$ cat config.mk
export PLATFORM = ihp-sg13g2
export DESIGN_NAME = wifi_tx_pilot_inserter
export DESIGN_NICKNAME = d
export VERILOG_FILES = /design/src/rtl/wifi_tx_pilot_inserter.sv
export SDC_FILE = /design/constraint.sdc
export NUM_CORES = 2
export LEC_CHECK = 0
export BUFFER_PORTS_ARGS = -buffer_cell sg13g2_buf_4
export CAP_MARGIN = 30
export CELL_PAD_IN_SITES_DETAIL_PLACEMENT = 1
export CELL_PAD_IN_SITES_GLOBAL_PLACEMENT = 1
export CORE_UTILIZATION = 45
export CTS_CLUSTER_SIZE = 5
export DETAILED_ROUTE_END_ITERATION = 6
export MAX_ROUTING_LAYER = Metal4
export PLACE_DENSITY = 0.81
export SLEW_MARGIN = 20
export SYNTH_ARGS = -nofsm -noshare
export SYNTH_HDL_FRONTEND = slang
export SYNTH_SLANG_ARGS = --single-unit
export TNS_END_PERCENT = 5
$ cat constraint.sdc
create_clock -name clk -period 3.5 [get_ports clk]
set_clock_uncertainty 0.15 [all_clocks]
set_input_delay 0.525 -clock clk [delete_from_list [all_inputs] [get_ports clk]]
set_output_delay 0.525 -clock clk [all_outputs]
set_load 0.02 [all_outputs]
$ cat src/rtl/wifi_tx_pilot_inserter.sv
// wifi_tx_pilot_inserter
// Buffers 48 mapped data symbols per OFDM symbol in two ping-pong banks.
// Each full bank is emitted as one 64-sample frame in IFFT natural order
// (n = k mod 64), with BPSK pilots, the DC null and the guard nulls inserted.
// Optional build macro: WIFI_TX_PILOT_POLARITY_EN
//   defined   -> pilot polarity follows the x^7+x^4+1 scrambler sequence
//   undefined -> pilot polarity is +1 on every frame (no LFSR is built)
module wifi_tx_pilot_inserter #(
  parameter int                      WIDTH     = 12,
  parameter logic signed [WIDTH-1:0] PILOT_AMP = 12'sd512
) (
  input  logic                    clk,
  input  logic                    reset,
  input  logic                    valid_in,
  input  logic signed [WIDTH-1:0] data_in_real,
  input  logic signed [WIDTH-1:0] data_in_imag,
  output logic                    valid_out,
  output logic signed [WIDTH-1:0] data_out_real,
  output logic signed [WIDTH-1:0] data_out_imag,
  output logic                    sym_start,
  output logic                    sym_last,
  output logic                    overflow
);

  localparam int DEPTH = 48;
  localparam int SW    = 2 * WIDTH;

  typedef enum logic {
    ST_IDLE,
    ST_SEND
  } state_t;

  typedef enum logic [1:0] {
    SC_NULL,
    SC_DATA,
    SC_PILOT_POS,
    SC_PILOT_NEG
  } sc_kind_t;

  // Classify an output index: nulls, pilots (by base sign) or data.
  function automatic sc_kind_t sc_kind(input logic [5:0] n);
    sc_kind_t kind;
    kind = SC_DATA;
    if (n == 6'd0 || (n >= 6'd27 && n <= 6'd37)) begin
      kind = SC_NULL;
    end else if (n == 6'd7 || n == 6'd43 || n == 6'd57) begin
      kind = SC_PILOT_POS;
    end else if (n == 6'd21) begin
      kind = SC_PILOT_NEG;
    end
    return kind;
  endfunction

  // Buffer address holding the data symbol for output index n.
  // Positive subcarriers occupy addresses 24..47, negative ones 0..23.
  // Pilot and null positions return 0; their read data is never used.
  function automatic logic [5:0] sc_addr(input logic [5:0] n);
    logic [5:0] d;
    d = 6'd0;
    if (n >= 6'd1 && n <= 6'd6) begin
      d = n + 6'd23;
    end else if (n >= 6'd8 && n <= 6'd20) begin
      d = n + 6'd22;
    end else if (n >= 6'd22 && n <= 6'd26) begin
      d = n + 6'd21;
    end else if (n >= 6'd38 && n <= 6'd42) begin
      d = n - 6'd38;
    end else if (n >= 6'd44 && n <= 6'd56) begin
      d = n - 6'd39;
    end else if (n >= 6'd58) begin
      d = n - 6'd40;
    end
    return d;
  endfunction

  state_t          state_q;
  logic [5:0]      n_q;
  logic            rd_bank_q;
  logic            wr_bank_q;
  logic [5:0]      wr_cnt_q;
  logic [1:0]      full_q;
  logic [1:0]      full_d;
  logic [SW-1:0]   mem [0:2*DEPTH-1];
  logic [SW-1:0]   rd_data_q;

  logic            frame_end;
  logic            wr_target_free;
  logic            wr_accept;
  logic            wr_bank_done;
  logic [6:0]      wr_addr;
  logic [6:0]      rd_addr;
  logic [5:0]      rd_n_ahead;
  logic            pol_neg;
  logic signed [WIDTH-1:0] pilot_pos;
  logic signed [WIDTH-1:0] pilot_neg;

  // Last subcarrier of the frame being sent: the read bank is released here.
  assign frame_end = (state_q == ST_SEND) && (n_q == 6'd63);

  // A full bank still accepts a write if the reader releases it this cycle.
  assign wr_target_free = !full_q[wr_bank_q] || (frame_end && (rd_bank_q == wr_bank_q));
  assign wr_accept      = valid_in && wr_target_free;
  assign wr_bank_done   = wr_accept && (wr_cnt_q == 6'd47);

  assign wr_addr = (wr_bank_q ? 7'd48 : 7'd0) + {1'b0, wr_cnt_q};

  // The read is issued one subcarrier ahead so the registered RAM output
  // lines up with n_q in the output stage. Index 0 is always a null, so the
  // wrap from 63 to 0 never needs real data.
  assign rd_n_ahead = n_q + 6'd1;
  assign rd_addr    = (rd_bank_q ? 7'd48 : 7'd0) + {1'b0, sc_addr(rd_n_ahead)};

`ifdef WIFI_TX_PILOT_POLARITY_EN
  logic [6:0] lfsr_q;

  // Polarity bit for the current frame; also the bit shifted in on advance.
  assign pol_neg = lfsr_q[6] ^ lfsr_q[3];

  // Pilot scrambler: one step per completed frame.
  always_ff @(posedge clk or negedge reset) begin
    if (!reset) begin
      lfsr_q <= 7'b1111111;
    end else if (frame_end) begin
      lfsr_q <= {lfsr_q[5:0], pol_neg};
    end
  end
`else
  assign pol_neg = 1'b0;
`endif

  assign pilot_pos = pol_neg ? -PILOT_AMP : PILOT_AMP;
  assign pilot_neg = pol_neg ? PILOT_AMP : -PILOT_AMP;

  // Per-bank full flag next state: completion sets, release at frame end clears.
  for (genvar gi = 0; gi < 2; gi++) begin : g_bank
    assign full_d[gi] = (wr_bank_done && (wr_bank_q == 1'(gi))) |
                        (full_q[gi] & ~(frame_end && (rd_bank_q == 1'(gi))));
  end

  // Bank full flags.
  always_ff @(posedge clk or negedge reset) begin
    if (!reset) begin
      full_q <= 2'b00;
    end else begin
      full_q <= full_d;
    end
  end

  // Sample store: mapper write port and one-ahead registered read port.
  always_ff @(posedge clk) begin
    if (wr_accept) begin
      mem[wr_addr] <= {data_in_real, data_in_imag};
    end
    rd_data_q <= mem[rd_addr];
  end

  // Write pointer and sticky drop flag.
  always_ff @(posedge clk or negedge reset) begin
    if (!reset) begin
      wr_cnt_q  <= 6'd0;
      wr_bank_q <= 1'b0;
      overflow  <= 1'b0;
    end else if (valid_in) begin
      if (wr_accept) begin
        if (wr_cnt_q == 6'd47) begin
          wr_cnt_q  <= 6'd0;
          wr_bank_q <= ~wr_bank_q;
        end else begin
          wr_cnt_q <= wr_cnt_q + 6'd1;
        end
      end else begin
        overflow <= 1'b1;
      end
    end
  end

  // Read sequencer: wait for a full bank, then walk n = 0..63 without gaps,
  // chaining straight into the other bank when it is (or becomes) full.
  always_ff @(posedge clk or negedge reset) begin
    if (!reset) begin
      state_q   <= ST_IDLE;
      n_q       <= 6'd0;
      rd_bank_q <= 1'b0;
    end else begin
      case (state_q)
        ST_IDLE: begin
          n_q <= 6'd0;
          if (full_q[rd_bank_q]) begin
            state_q <= ST_SEND;
          end
        end
        ST_SEND: begin
          n_q <= n_q + 6'd1;
          if (n_q == 6'd63) begin
            rd_bank_q <= ~rd_bank_q;
            if (!full_d[~rd_bank_q]) begin
              state_q <= ST_IDLE;
            end
          end
        end
        default: begin
          state_q <= ST_IDLE;
          n_q     <= 6'd0;
        end
      endcase
    end
  end

  // Output stage: select data, pilot or null for the current index.
  always_ff @(posedge clk or negedge reset) begin
    if (!reset) begin
      valid_out     <= 1'b0;
      sym_start     <= 1'b0;
      sym_last      <= 1'b0;
      data_out_real <= '0;
      data_out_imag <= '0;
    end else begin
      valid_out     <= (state_q == ST_SEND);
      sym_start     <= (state_q == ST_SEND) && (n_q == 6'd0);
      sym_last      <= frame_end;
      data_out_real <= '0;
      data_out_imag <= '0;
      if (state_q == ST_SEND) begin
        case (sc_kind(n_q))
          SC_DATA: begin
            data_out_real <= rd_data_q[SW-1:WIDTH];
            data_out_imag <= rd_data_q[WIDTH-1:0];
          end
          SC_PILOT_POS: data_out_real <= pilot_pos;
          SC_PILOT_NEG: data_out_real <= pilot_neg;
          default: begin
          end
        endcase
      end
    end
  end

endmodule
==> summary.txt <==
Outcome
  • Outcome: finished, violations left
  • Failing checks: fanout limit, setup timing

Power
  • Max VDD drop: 0.0196 V
  • Total power draw: 75.7 mW
  • Pleak: 13800 nW
  • Pwr per Cell Area: 295 nW/µm²

Floorplanning
  • Height of the die: 718 µm
  • DIE AREA: 516000 µm²
  • Starting Density: 45.2%
  • DIE WIDTH: 718 µm
  • Row Count: 180
  • # IOs: 55
  • Tap cells: 0
  • Core area: 465000 µm²

Critical path
  • Slowest cell delay on critical path: 0.78 ns
  • Crit path top cell by count: buf_16
  • Crit. End Element: flop
  • Critical path peak fanout: 8
  • Worst path arrival time: 3.84 ns
  • CP required: 3.72 ns
  • Worst-path cell chain: buf_2 > buf_1 > nor2_1 > a221oi_1 > buf_2 > and4_2 > buf_16 > buf_16 > buf_16 > buf_16 > mux2_1 > a22oi_1 > nand3_1 > a221oi_1 > buf_4 > a221oi_1 > buf_8 > or2_1
  • Critical path type: flop to flop
  • CP max stage cell: a221oi_1
  • Worst r2r path cells: 18
  • Crit start category: flop

Clock tree
  • H-Tree Depth: 7
  • Root buf cell: buf_16
  • CTS tree: built
  • Maximum clock insertion buffer count: 4
  • TritonCTS buffer count: 620
  • Clock sink count: 2373
  • Worst-Skew Late Latency: 0.50 ns
  • Clock Pin Slew Worst Setup and Hold Paths: 0.02 ns

GRT
  • Vias in the first global route: 84479
  • Initial antenna violation count: 14
  • Largest net degree at the start of global routing: 17
  • GRT Residual Overflow: 0
  • First-pass GRT wire length: 762000 µm
  • Gr usage total: 17.8%

Synthesis
  • Dominant synthesized flop cell: dfrbpq_1
  • Cell taking the most area after synthesis: dfrbpq_1
  • Syn. warnings: 1
  • Mapped Cells: 8465
  • Syn_area_per_cell: 24.8 µm²
  • Post-synth top cells: mux2_1 (2805), dfrbpq_1 (2373), nand2_1 (556), buf_8 (397), buf_1 (287)
  • FF+latch count, synth: 2373
  • Synth top area cells: dfrbpq_1 (55%), mux2_1 (24%), buf_8 (4.5%), mux4_1 (4.1%), nand2_1 (1.9%)
  • Cell area after synthesis: 210000 µm²
  • Seq/Total Area, Yosys: 55.3%
  • Post-synth top area share: 55.3%
  • Yosys cell types: 41
  • Most common cell in the netlist: mux2_1

Routing
  • 1st-iter DRT viols: 4954
  • Vias per cell: 6.49
  • Final WL: 539000 µm
  • Antenna-violating nets left: 0
  • Drt drc: 0
  • Vias: 78810
  • Initial DRT Pass Iterations: 5
  • WL/cell: 44.4 µm

STA
  • Tmin final: 3.62 ns
  • TNS Setup: -0.211 ns
  • Count of pins over their slew limit: 0
  • Max-fanout violation count: 4
  • Final hold viol count: 0
  • Fmax achieved: 276 MHz
  • Final period util: 103%
  • Final worst setup slack: -0.117 ns
  • Final-report setup violation count: 14
  • Slew @ Worst Pin: 0.893 ns
  • RSZ-0062 raised after global routing: true
  • Slew Limit Headroom: 64.4%

Layout
  • Share of cells above drive strength 1: 10.7%
  • Fill cells: 26830
  • Final layout net count: 12126
  • Area Overhead vs Synth: 22.2%

Place
  • RD Place Congestion: 0.628
  • DP HPWL: 388000 µm
  • Port Buffers: 54

Run
  • Max capacitance violation total: 0

Min path
  • Worst hold path type: flop to flop
  • Worst Hold Path Cells: 1
-- final cells by class --
class	count	area (µm²)	share of cell area, %
flip-flops and latches	2373	116000	45.2
multi-input cells	5096	78400	30.5
clock buffers	657	29800	11.6
tie cells	2328	16900	6.58
repair buffers	1649	15300	5.96
inverters	31	189	0.0734
diodes	16	87.1	0.0339
clock inverters	1	7.26	0.00282
-- registers in the layout, indices dropped and copies added, names as in the netlist, 2 cells and up --
signal	cells
mem	2304
rd_data_q	24
data_out_imag	12
data_out_real	12
n_q	6
wr_cnt_q	6
full_q	2
-- routing by layer --
metal | track usage (%) | routed length (µm)
Metal4 | 1.39 | 27900
Metal5 | - | 0
Metal2 | 31.0 | 278000
Metal3 | 20.4 | 233000
-- timing repair --
item,4_1_cts,5_1_grt
pin swaps,28,31
gates resized for setup,92,79
hold buffers,7,0
endpoints found under the hold margin,13,0
setup buffers,30,51
endpoints found under the setup margin,34,116
-- layout by cell type (no fill, tap or decap), types with 5 or more instances in the layout --
master and instances:
buf_2 291, nand3_1 250, antennanp 16, inv_2 5
mux2_1 2804, a21oi_1 187, nand2_1 553, buf_16 669
nor3_2 6, nor2_2 46, nor2b_2 6, nand2_2 17
nor2b_1 22, xnor2_1 13, buf_4 154, nor4_2 12
inv_1 26, dfrbpq_1 2367, nand3b_1 26, buf_8 73
nand2b_1 16, and2_1 27, nor2_1 266, o21ai_1 135
dfrbpq_2 6, nor4_1 72, dlygate4sd3_1 7, mux4_1 226
a22oi_1 150, nor3_1 55, a21o_1 19, or2_1 19
buf_1 1112, a221oi_1 52, nand4_1 67, tiehi 2328
and4_1 29
-- through the flow --
stage / std cells / hold slack [ns] / utilization [%] / worst slack (ns) / area [µm²]
detailed placement: 11390 / 0.132 / 48.5 / -0.694 / 225000
global placement: 11390 / 0.130 / 48.5 / -0.664 / 225000
global route: 12147 / 0.0000149 / 55.3 / -0.219 / 257000
floorplan: 10792 / 0.0422 / - / 1.36 / 227000
CTS: 12085 / 0.000985 / 55.1 / 0.00187 / 256000
finish: 12151 / 0.133 / 55.3 / -0.117 / 257000
-- power breakdown --
group / total [mW] / switching [mW] / internal, mW
clock network: 38.1 / 10.9 / 27.2
logic: 0.844 / 0.757 / 0.0863
registers: 36.7 / 0.00000000000000000792 / 36.7
-- final timing paths --
check / end / slack (ns) / startpoint
max: rd_data_q[9] / -0.12 / n_q[2]
min: overflow / 0.13 / overflow
max reg2reg: rd_data_q[9] / -0.12 / n_q[2]
min reg2reg: overflow / 0.13 / overflow
max in group asynchronous: data_out_imag[0] / 2.24 / reset
min in group asynchronous: full_q[0] / 0.16 / reset
-- cells by family after synthesis --
kind of cell / Yosys count / synth area share (%)
compound gates: 548 / 2.66
xor+xnor: 15 / 0.104
buf+inv: 995 / 7.47
flops: 2373 / 55.3
mux: 3031 / 28.3
other cells: 1 / 0.00345
simple gates: 1502 / 6.14
-- worst max-delay path: cells and delay by family, from the launching register on --
kind | cells | cell delay [ns]
mux | 1 | 0.15
compound gates | 4 | 1.17
simple gates | 4 | 0.62
flops | 1 | 0.19
buf+inv | 9 | 1.20
No activity file was read; power rests on OpenSTA's default activity.
